## config.mk

```make
export PLATFORM = asap7
export DESIGN_NAME = gpr_access_ctrl
export DESIGN_NICKNAME = d
export VERILOG_FILES = /design/src/rtl/gpr_pkg.sv /design/src/rtl/cmd_fifo.sv /design/src/rtl/gpr_access_ctrl.sv
export SDC_FILE = /design/constraint.sdc
export NUM_CORES = 1
export LEC_CHECK = 0
export BUFFER_PORTS_ARGS = -buffer_cell BUFx2_ASAP7_75t_R
export CORE_ASPECT_RATIO = 2
export CORE_MARGIN = 1
export CORE_UTILIZATION = 35
export CORNER = TC
export CTS_BUF_LIST = BUFx4_ASAP7_75t_R
export DETAILED_ROUTE_END_ITERATION = 8
export GPL_TIMING_DRIVEN = 1
export PLACE_DENSITY = 0.6
export SYNTH_ARGS = -nofsm -noshare
export SYNTH_HDL_FRONTEND = slang
export SYNTH_HIERARCHICAL = 1
export SYNTH_MINIMUM_KEEP_SIZE = 0
export SYNTH_SLANG_ARGS = --single-unit
```

## constraint.sdc

```tcl
# times in ps, capacitances in fF
create_clock -name clk -period 580 [get_ports clk]
set_input_delay 0 -clock clk [delete_from_list [all_inputs] [get_ports clk]]
set_output_delay 0 -clock clk [all_outputs]
set_load 0.5 [all_outputs]
```

## src/rtl/gpr_pkg.sv

```systemverilog
// Shared types for the GPR access controller: widths,
// FSM encoding and the packed command record.
package gpr_pkg;

  localparam int ADDR_W = 5;
  localparam int DATA_W = 32;
  localparam int CMD_W  = 1 + 3 * ADDR_W + DATA_W;

  typedef enum logic [1:0] {
    S_IDLE  = 2'd0,
    S_ISSUE = 2'd1,
    S_RESP  = 2'd2
  } state_t;

  typedef struct packed {
    logic              write;
    logic [ADDR_W-1:0] addr_a;
    logic [ADDR_W-1:0] addr_b;
    logic [ADDR_W-1:0] addr_c;
    logic [DATA_W-1:0] wdata;
  } cmd_t;

  function automatic cmd_t pack_cmd(
    input logic              write,
    input logic [ADDR_W-1:0] addr_a,
    input logic [ADDR_W-1:0] addr_b,
    input logic [ADDR_W-1:0] addr_c,
    input logic [DATA_W-1:0] wdata
  );
    cmd_t c;
    c.write  = write;
    c.addr_a = addr_a;
    c.addr_b = addr_b;
    c.addr_c = addr_c;
    c.wdata  = wdata;
    return c;
  endfunction

endpackage

```

## src/rtl/cmd_fifo.sv

```systemverilog
// Synchronous show-ahead FIFO. Ports: push/din/full on the
// write side, pop/dout/empty on the read side; async reset.
module cmd_fifo #(
  parameter int DEPTH = 4,
  parameter int WIDTH = 48
) (
  input  logic             clk,
  input  logic             rst,
  input  logic             push,
  input  logic [WIDTH-1:0] din,
  output logic             full,
  input  logic             pop,
  output logic [WIDTH-1:0] dout,
  output logic             empty
);

  localparam int PW = (DEPTH > 1) ? $clog2(DEPTH) : 1;
  localparam logic [PW:0] FULL_CNT = (PW + 1)'(DEPTH);

  logic [WIDTH-1:0] mem [DEPTH];
  logic [PW-1:0]    wr_ptr;
  logic [PW-1:0]    rd_ptr;
  logic [PW:0]      count;
  logic             do_push;
  logic             do_pop;

  assign full    = (count == FULL_CNT);
  assign empty   = (count == '0);
  assign do_push = push && !full;
  assign do_pop  = pop && !empty;
  assign dout    = mem[rd_ptr];

  // DEPTH is a power of two, so pointers wrap naturally.
  always_ff @(posedge clk or posedge rst) begin
    if (rst) begin
      wr_ptr <= '0;
      rd_ptr <= '0;
      count  <= '0;
    end else begin
      if (do_push) wr_ptr <= wr_ptr + PW'(1);
      if (do_pop)  rd_ptr <= rd_ptr + PW'(1);
      unique case ({do_push, do_pop})
        2'b10:   count <= count + (PW + 1)'(1);
        2'b01:   count <= count - (PW + 1)'(1);
        default: count <= count;
      endcase
    end
  end

  always_ff @(posedge clk) begin
    if (do_push) mem[wr_ptr] <= din;
  end

endmodule

```

## src/rtl/gpr_access_ctrl.sv

```systemverilog
// Sequences queued read/write commands onto a GPR file.
// Ports: cmd_* in, rsp_* out, gpr_* to/from the register file.
module gpr_access_ctrl
  import gpr_pkg::*;
#(
  parameter int FIFO_DEPTH = 4
) (
  input  logic              clk,
  input  logic              rst,
  input  logic              cmd_valid,
  output logic              cmd_ready,
  input  logic              cmd_write,
  input  logic [ADDR_W-1:0] cmd_addr_a,
  input  logic [ADDR_W-1:0] cmd_addr_b,
  input  logic [ADDR_W-1:0] cmd_addr_c,
  input  logic [DATA_W-1:0] cmd_wdata,
  output logic              rsp_valid,
  input  logic              rsp_ready,
  output logic [DATA_W-1:0] rsp_data_a,
  output logic [DATA_W-1:0] rsp_data_b,
  output logic              gpr_write_enable,
  output logic [ADDR_W-1:0] gpr_addrA,
  output logic [ADDR_W-1:0] gpr_addrB,
  output logic [ADDR_W-1:0] gpr_addrC,
  output logic [DATA_W-1:0] gpr_data_in_C,
  input  logic [DATA_W-1:0] gpr_data_out_A,
  input  logic [DATA_W-1:0] gpr_data_out_B
);

  state_t state;
  state_t state_n;
  cmd_t   in_cmd;
  cmd_t   head;
  logic   fifo_full;
  logic   fifo_empty;
  logic   pop;

  assign in_cmd = pack_cmd(cmd_write, cmd_addr_a,
                           cmd_addr_b, cmd_addr_c,
                           cmd_wdata);
  assign cmd_ready = !fifo_full;

  cmd_fifo #(
    .DEPTH (FIFO_DEPTH),
    .WIDTH (CMD_W)
  ) u_fifo (
    .clk   (clk),
    .rst   (rst),
    .push  (cmd_valid),
    .din   (in_cmd),
    .full  (fifo_full),
    .pop   (pop),
    .dout  (head),
    .empty (fifo_empty)
  );

  always_ff @(posedge clk or posedge rst) begin
    if (rst) state <= S_IDLE;
    else     state <= state_n;
  end

  // In ISSUE the registered write enable tells us
  // whether the in-flight command is a write.
  always_comb begin
    state_n = state;
    pop     = 1'b0;
    unique case (state)
      S_IDLE: begin
        if (!fifo_empty) begin
          pop     = 1'b1;
          state_n = S_ISSUE;
        end
      end
      S_ISSUE: begin
        state_n = gpr_write_enable ? S_IDLE : S_RESP;
      end
      S_RESP: begin
        if (rsp_ready) state_n = S_IDLE;
      end
      default: state_n = S_IDLE;
    endcase
  end

  // Only the fields a command uses are reloaded; the
  // others keep their previous values.
  always_ff @(posedge clk or posedge rst) begin
    if (rst) begin
      gpr_write_enable <= 1'b0;
      gpr_addrA        <= '0;
      gpr_addrB        <= '0;
      gpr_addrC        <= '0;
      gpr_data_in_C    <= '0;
    end else begin
      gpr_write_enable <= 1'b0;
      if (pop) begin
        if (head.write) begin
          gpr_write_enable <= 1'b1;
          gpr_addrC        <= head.addr_c;
          gpr_data_in_C    <= head.wdata;
        end else begin
          gpr_addrA <= head.addr_a;
          gpr_addrB <= head.addr_b;
        end
      end
    end
  end

  always_ff @(posedge clk or posedge rst) begin
    if (rst) begin
      rsp_valid  <= 1'b0;
      rsp_data_a <= '0;
      rsp_data_b <= '0;
    end else begin
      if (state == S_ISSUE && !gpr_write_enable) begin
        rsp_valid  <= 1'b1;
        rsp_data_a <= gpr_data_out_A;
        rsp_data_b <= gpr_data_out_B;
      end else if (state == S_RESP && rsp_ready) begin
        rsp_valid <= 1'b0;
      end
    end
  end

endmodule
```

==> metrics, run 1 <==
status finished, final reports clean; Die Y 36.4 um; WHS Endpoint rsp_data_b[18]; Peak VDD IR 4.81 mV; share of layout cells above drive strength 1 44.9%; reg2reg path depth 6; Mapped Cells 1552; fin crit share 74.0%; Worst-Margin Slew around 230 ps; P_sw 1.34 mW; Setup Buffers After CTS 0; Final WS setup 151 ps; Placer Congestion 0.526; post-route ant nets 0; Iteration-0 DRC Markers 312; WHS Path Cells 7; WP data required 667 ps; ANT cells 0; Nets 2539; top-level I/O count 230; DR WL M4 496 um; Syn. warnings 33; part of the power in combinational logic between 50% and 60%; core area 587 um^2; vias in the first global route 14900; via/cell ratio 6.11; total of max-cap violations 0; largest fanout on the critical path 54; clock sink count roughly 310; Clock Skews 8.74 ps; Placement Setup Slack 177 ps; area of the die approximately 700 um^2; worst min-delay path class input pin to flop; CP Data Arrival Time 516 ps; RR Startpoint u_fifo/wr_ptr[1]; first-pass GRT wire length 7500 um; routed length on M3 2350 um; DRC viols 0; most frequent cells in the layout 805 x BUFx2, 283 x AO21x1, 221 x INVx1; Root Buffer BUFx4; Fillers 2914; Worst setup EP type flop; M2 wire length 2020 um; Tot GR Track Use roughly 8.2%; f_max 2.33 GHz; fin. max-slew vios 0; # rows 127; Slew headroom 27.0%; Synth top area share a little over a quarter; Clk pwr share 12.6%; H-tree depth 2; clock buffer depth 3; WS Path Type flop to flop; ys flop type DFFHQNx1; Pint 2.51 mW; total wire length between 4000 and 5000 um; drt pass-1 iters 4; sequential fraction of the synthesis area 49.4%; total negative slack 0 ps; Syn Std Cell Area slightly above 200 um^2; Cell Pwr Density 13800 nW/um^2; Sequential Power Share 36.9%; r2r setup slk 151 ps; HPWL after DPL ~2700 um; Multi-input gate area 83.8 um^2; Worst-Skew Late Latency ~100 ps; Hold Violations, Final 0; Initial Utilization a little over a third; synth top area cells DFFHQNx1 27%, DFFASRHQNx1 22%, AO21x1 12%, NOR2x1 8.4%, OA21x2 5.5%; Tmin final 429 ps; IO Port Bufs 229; R2R Path End u_fifo/mem[0][42]; Synth area leader DFFHQNx1; die width ~19 um; Async S/R FF share, synth 38.9%; register area 102 um^2; Seq cells post-synth 314; clock-pin slew on the worst setup and hold paths 20 ps; Sw Ratio 34.8%; CTS Buf Count 51; CTS tree done; Finished Core Util 47.6%; Yosys cell types 29; Syn-to-layout area delta 34.9%; WL/cell 1.84 um; CP Launch Type flop; largest net degree at the start of global routing around 190; commonest non-fill, non-tap cell in the layout BUFx2; via count ~17000; hold path startpoint gpr_data_out_B[18]; Overflow after GRT 0; P_leak 212 nW; Final setup viols 0; RSZ-0062 raised after global routing no; Avg Cell Area, Syn 0.133 um^2
-- kinds of logic (layout without fill, tap and decap cells) --
| kind of cell | Yosys count | count (layout) | synth area share, % |
|---|---|---|---|
| flops | 314 | 314 | 49.4 |
| buf+inv | 349 | 1142 | 10.1 |
| compound gates | 508 | 508 | 23.8 |
| other cells | 2 | 122 | 0.0423 |
| xor+xnor | 5 | 5 | 0.394 |
| simple gates | 374 | 374 | 16.3 |
-- how the worst max path moves through the flow --
stage	startpoint	end	slack (ps)	cells past startpoint
finish	u_fifo/wr_ptr[1]	u_fifo/mem[0][42]	151	6
detailed placement	u_fifo/wr_ptr[1]	u_fifo/mem[0][42]	177	5
global route	u_fifo/wr_ptr[1]	u_fifo/mem[0][42]	135	6
floorplan	u_fifo/rd_ptr[0]	gpr_data_in_C[10]	252	10
global placement	u_fifo/wr_ptr[1]	u_fifo/mem[0][43]	184	5
CTS	u_fifo/wr_ptr[1]	u_fifo/mem[0][42]	159	6
-- power groups by stage --
stage,clock network [mW],registers [mW],logic [mW]
floorplan,0,1.42,1.48
global placement,0,1.44,1.67
detailed placement,0,1.44,1.68
CTS,0.494,1.42,1.84
global route,0.516,1.44,2.05
finish,0.485,1.42,1.94
-- routing by layer --
layer	track usage (%)	vias to the layer above
M1	-	6694
M2	19.8	8926
M3	16.2	856
M4	2.21	139
M5	1.72	2
M6	0	0
M7	0	-
-- final cells by class --
class | instances | share of cell area, %
tie | 122 | 1.91
clock inverter | 17 | 0.386
tap | 254 | 2.65
inverter | 222 | 3.49
multi-input combinational | 887 | 30.0
clock buffer | 78 | 2.85
sequential | 314 | 36.6
timing repair buffer | 825 | 22.1
-- critical path: stages, from the launching register on --
cell         delay [ps]
DFFASRHQNx1          75
BUFx3                53
OA211x2             120
BUFx10               70
NOR2x1               21
AO21x1               19
BUFx2                18
-- cells in the mapped netlist (all sizes together), types with 2 or more instances --
cell type	count
OA211	54
OA21	111
INV	222
DFFHQN	192
OAI21	2
NOR2	199
BUF	127
AO21	292
AND3	2
AND4	2
AND2	3
AOI21	48
OR3	67
XNOR2	4
NAND2	53
OR4	47
TIEHI	2
DFFASRHQN	122
-- registers in the layout (all words and copies together) (netlist names) --
name / flops
gpr_addrA: 5
gpr_addrB: 5
gpr_addrC: 5
gpr_data_in_C: 32
gpr_write_enable: 1
rsp_data_a: 32
rsp_data_b: 32
rsp_valid: 1
state: 2
u_fifo/count: 3
u_fifo/mem: 192
u_fifo/rd_ptr: 2
u_fifo/wr_ptr: 2
-- timing repair --
| item | in CTS | in global routing |
|---|---|---|
| gates resized for setup | 0 | 0 |
| hold buffers | 429 | 147 |
| endpoints found under the hold margin | 325 | 52 |
-- stage by stage --
stage	total power, mW	std cells	instance area [um^2]	hold slack (ps)
floorplan	2.90	1672	212	-6.42
detailed placement	3.12	2046	227	23.4
global placement	3.11	2046	227	23.8
finish	3.85	2719	279	7.31
CTS	3.76	2570	268	-62.2
global route	4.00	2719	279	0.0551
(Power assumes the default switching activity.)
==> run 2: changes to the inputs <==
PLACE_DENSITY = 0.62   (was 0.6)
clock period = 350 ps   (was 580 ps; I/O delays follow)
==> run 2 against run 1 <==
Compared with the run above: cell count up 0.48%; die area unchanged; final area grew 0.41%; register-to-register slack got worse by 130 ps; critical path type unchanged; non-clock buffer count is 17 higher; clock skew is 1.3 ps higher; power up 67%.
==> metrics, run 2 (same netlist as run 1, synthesis figures left out) <==
status finished, final reports clean; Syn-to-layout area delta 35.4%; Slew headroom between 20% and 30%; CP Data Arrival Time 413 ps; f_max 3.04 GHz; DR WL M4 585 um; area of the die ~700 um^2; largest net degree at the start of global routing 100; die width 19.2 um; reg2reg path depth 6; Clock Skews 10.1 ps; Worst-Margin Slew about 250 ps; P_leak about 210 nW; Worst-Skew Late Latency 102 ps; Nets 2556; most frequent cells in the layout 809 x BUFx2, 283 x AO21x1, 221 x INVx1; CP Launch Type flop; via/cell ratio 6.24; post-route total power 6.41 mW; Iteration-0 DRC Markers 366; Overflow after GRT 0; register area 102 um^2; vias in the first global route 14900; via count 17000; worst min-delay path class input pin to flop; Initial Utilization 35.3%; IO Port Bufs 229; max reg flops 192; hold path startpoint cmd_wdata[16]; drt pass-1 iters 4; Tmin final roughly 330 ps; Final setup viols 0; clock buffer depth 3; # rows approximately 130; Worst setup startpoint u_fifo/rd_ptr[0]; Root Buffer BUFx4; CTS Buf Count 51; routed length on M3 roughly 2400 um; total wire length between 5000 and 6000 um; share of layout cells above drive strength 1 approximately 45%; Die Y 36.4 um; M2 wire length between 2000 and 2500 um; Cell Pwr Density 22900 nW/um^2; core area 587 um^2; register name with the most flops u_fifo/mem; WL/cell 1.93 um; RSZ-0062 raised after global routing no; total negative slack 0 ps; WHS Endpoint u_fifo/mem[3][16]; RR Startpoint u_fifo/rd_ptr[0]; R2R Path End gpr_data_in_C[5]; Worst setup EP type flop; WP data required between 400 and 500 ps; Tot GR Track Use 8.47%; DRC viols 0; CTS tree done; H-tree depth 2; WHS Path Cells 7; Setup Buffers After CTS 0; commonest non-fill, non-tap cell in the layout BUFx2; clock sink count 314; HPWL after DPL 2830 um; total of max-cap violations 0; Peak VDD IR 12.5 mV; post-route ant nets 0; largest fanout on the critical path approximately 80; fin crit share 93.9%; Hold Violations, Final 0; ANT cells 0; fin. max-slew vios 0; Placer Congestion 0.538; Fillers 2879; Multi-input gate area 83.8 um^2; clock-pin slew on the worst setup and hold paths 20 ps; top-level I/O count 230; r2r setup slk between 20 and 25 ps; first-pass GRT wire length 7690 um; WS Path Type flop to flop
run 2: worst max-delay path by stage:
stage                             end  slack (ps)  cells past startpoint
floorplan           gpr_data_in_C[10]          22                     10
global placement         gpr_addrA[0]          46                      6
global route             gpr_addrB[3]          21                      6
CTS                      gpr_addrB[0]          34                      6
finish               gpr_data_in_C[5]          21                      6
detailed placement       gpr_addrB[0]          44                      6
run 2: final cells by class:
cell class              count  share of cell area (%)
tie cells                 122                    1.90
clock buffers              81                    2.95
well taps                 254                    2.64
multi-input cells         887                    29.9
flip-flops and latches    314                    36.5
inverters                 222                    3.47
clock inverters            10                   0.322
repair buffers            842                    22.4
run 2: critical path: stages (launching register included):
cell and delay, ps:
DFFASRHQNx1 89, BUFx10 46, NAND2x1 38, OA211x2 32, AO21x1 17, OR4x1 16, OA21x2 22
run 2: per-stage QoR:
stage               hold WS, ps  setup slack [ps]  util (%)  std cells  instance area, um^2
global placement           23.0              46.2      39.0       2061                  229
detailed placement         22.9              43.9      39.0       2061                  229
CTS                       -63.0              34.2      45.9       2585                  270
finish                     7.86              21.3      47.8       2732                  280
global route              0.297              20.8      47.8       2732                  280
floorplan                 -6.42              22.5         -       1672                  212
run 2: routing by layer:
layer	vias up	global-route usage [%]	part of all wire, %
M2	9193	21.2	40
M4	131	2.17	11
M7	-	0	0
M1	6724	-	-
M3	997	16.5	46
M5	0	1.65	2.7
M6	0	0	0
run 2: timing repair:
item	in CTS	in global routing
gates resized for setup	0	0
endpoints found under the hold margin	384	55
hold buffers	433	147
run 2: where the power goes:
| group | internal, mW | total, mW | leakage (nW) | switching [mW] |
|---|---|---|---|---|
| combinational | 1.74 | 3.25 | 136 | 1.51 |
| clock | 0.417 | 0.805 | 10.4 | 0.388 |
| sequential | 2.01 | 2.35 | 67.0 | 0.335 |
==> run 3: changes to the inputs <==
--- a/config.mk
+++ b/config.mk
@@ -7,3 +7,3 @@
 export LEC_CHECK = 0
-export BUFFER_PORTS_ARGS = -buffer_cell BUFx2_ASAP7_75t_R
+export ABC_AREA = 1
 export CORE_ASPECT_RATIO = 2
@@ -14,4 +14,5 @@
 export DETAILED_ROUTE_END_ITERATION = 8
+export DONT_BUFFER_PORTS = 1
 export GPL_TIMING_DRIVEN = 1
-export PLACE_DENSITY = 0.62
+export PLACE_DENSITY = 0.58
 export SYNTH_ARGS = -nofsm -noshare
==> constraint.sdc (replaced) <==
# times in ps, capacitances in fF
create_clock -name clk -period 350 [get_ports clk]
set_input_delay 70 -clock clk [delete_from_list [all_inputs] [get_ports clk]]
set_output_delay 70 -clock clk [all_outputs]
set_load 0.5 [all_outputs]
==> run 3 against run 2 <==
Compared with the run above: final area fell by 9.2%; via count down 13%; worst hold slack better by 2.5 ps; die area is 3.0% higher; synthesized area increased by 3.2%; non-clock buffer count decreased by 457; first-iteration DRC count fell by 36%; sequential cell count stayed put; global-route usage down 0.58 points; sequential power decreased by 2%; largest cell class unchanged; core utilization fell by 5.8 points; cell count down 16%.
==> metrics, run 3 <==
sequential fraction of the synthesis area 47.8%; Peak VDD IR 10.6 mV; Tmin final 330 ps; share of layout cells above drive strength 1 24.2%; WHS Endpoint u_fifo/mem[1][8]; synth cell count leaders 384 x AO21x1, 204 x NOR2x1, 192 x DFFHQNx1; Slew headroom 31.4%; Worst-Skew Late Latency 102 ps; total of max-cap violations 0; RSZ-0062 raised after global routing no; top-level I/O count 230; count leader, synth AO21x1; total wire length about 4700 um; post-route total power 6.36 mW; ANT cells 0; Tot GR Track Use 7.89%; WHS Path Cells 3; P_leak 174 nW; hold path startpoint cmd_wdata[8]; Async S/R FF share, synth 38.9%; Synth area leader DFFHQNx1; CP Launch Type flop; post-route insts no fill between 2000 and 2500; vias in the first global route ~14000; Worst-Margin Slew 219 ps; placed cell count 1866; Die Y 36.9 um; Placer Congestion 0.547; Finished Core Util 41.9%; Final Cell Area approximately 250 um^2; Seq cells post-synth 314; commonest non-fill, non-tap cell in the layout AO21x1; R2R Path End rsp_data_a[14]; hold_ws about 10 ps; largest net degree at the start of global routing just under 70; Initial Utilization 35.2%; f_max 3.03 GHz; r2r setup slk 20 ps; Syn Std Cell Area about 210 um^2; clock sink count 314; clock-pin slew on the worst setup and hold paths 20 ps; total negative slack 0 ps; area of the die 719 um^2; RR Startpoint state[1]; die width 19.5 um; clock buffer depth 3; CP Data Arrival Time approximately 400 ps; core area 608 um^2; WL/cell 2.05 um; Mapped Cells between 1500 and 2000; Final WS setup just under 20 ps; fin crit share 94.3%; reg2reg path depth 5; WP data required ~430 ps; Nets 2126; largest fanout on the critical path 66; most frequent cells in the layout 384 x AO21x1, 345 x BUFx2, 204 x NOR2x1; Placement Setup Slack 33.6 ps; max reg flops between 150 and 200; Synth top area share 26.2%; HPWL after DPL 3050 um; # rows approximately 130; status finished, final reports clean; Iteration-0 DRC Markers roughly 230; drt pass-1 iters 4; Root Buffer BUFx4; Worst setup EP type flop; CTS tree done; Yosys cell types 25; ys flop type DFFHQNx1; Syn. warnings 33; WS Path Type flop to flop; Post-DP Area 221 um^2; fin. max-slew vios 0; Final setup viols 0; H-tree depth 2; IO Port Bufs 0; via count around 15000; Avg Cell Area, Syn 0.136 um^2; CTS Buf Count between 50 and 60; Cell Pwr Density 25000 nW/um^2; Hold Violations, Final 0; via/cell ratio 6.40; register name with the most flops u_fifo/mem; DRC viols 0; synth top area cells DFFHQNx1 26%, DFFASRHQNx1 22%, AO21x1 16%, OAI21x1 9.8%, NOR2x1 8.3%; Syn-to-layout area delta 19.2%; Overflow after GRT 0; CTS resizes 0; post-route ant nets 0; Clock Skews 7.80 ps; first-pass GRT wire length 7380 um; worst min-delay path class input pin to flop
run 3: critical path: stages (launching register included):
cell,delay (ps)
DFFASRHQNx1,96
INVx2,21
OR3x1,35
BUFx6f,37
OAI21x1,34
BUFx2,26
run 3: cell type report:
| class | instances | area (um^2) |
|---|---|---|
| Clock buffer | 78 | 7.96 |
| Clock inverter | 12 | 0.714 |
| Fill cell | 2867 | 353 |
| Inverter | 192 | 8.51 |
| Multi-Input combinational cell | 944 | 92.5 |
| Sequential cell | 314 | 102 |
| Tap cell | 258 | 7.52 |
| Tie cell | 122 | 5.34 |
| Timing Repair Buffer | 385 | 29.9 |
run 3: timing repair:
| item | 4_1_cts | 5_1_grt |
|---|---|---|
| hold endpoints to repair | 294 | 3 |
| setup buffers | 0 | 4 |
| hold buffers | 342 | 3 |
| endpoints found under the setup margin | 0 | 2 |
run 3: how the worst max path moves through the flow:
stage / slack (ps) / cells after the start / to / startpoint
after detailed placement: 34 / 6 / u_fifo/mem[2][12] / u_fifo/count[1]
after global placement: 39 / 6 / u_fifo/mem[2][10] / u_fifo/count[1]
after floorplan: 9 / 10 / gpr_addrA[0] / u_fifo/rd_ptr[1]
final: 20 / 5 / rsp_data_a[14] / state[1]
after CTS: 19 / 7 / u_fifo/mem[2][10] / u_fifo/count[1]
after global routing: 11 / 3 / cmd_ready / u_fifo/count[0]
run 3: layer usage:
metal	vias up	wire length [um]	part of all wire (%)	GRT usage [%]
M4	131	431	9.1	2.50
M2	8064	1780	38	16.9
M3	748	2380	50	17.0
M6	0	0	0	0
M5	0	128	2.7	1.83
M1	5813	-	-	-
M7	-	0	0	0
run 3: cells by family (layout without fill, tap and decap cells):
kind of cell | count (synthesis) | after routing | share of synthesized area, %
compound gates | 571 | 571 | 25.9
other cells | 2 | 122 | 0.0409
simple gates | 368 | 368 | 17.0
flops | 314 | 314 | 47.8
buf+inv | 307 | 667 | 8.85
xor+xnor | 5 | 5 | 0.375
run 3: report_power, final:
group	total [mW]	internal (mW)	switching [mW]
logic	3.28	1.43	1.85
registers	2.30	1.99	0.309
clock network	0.782	0.401	0.380
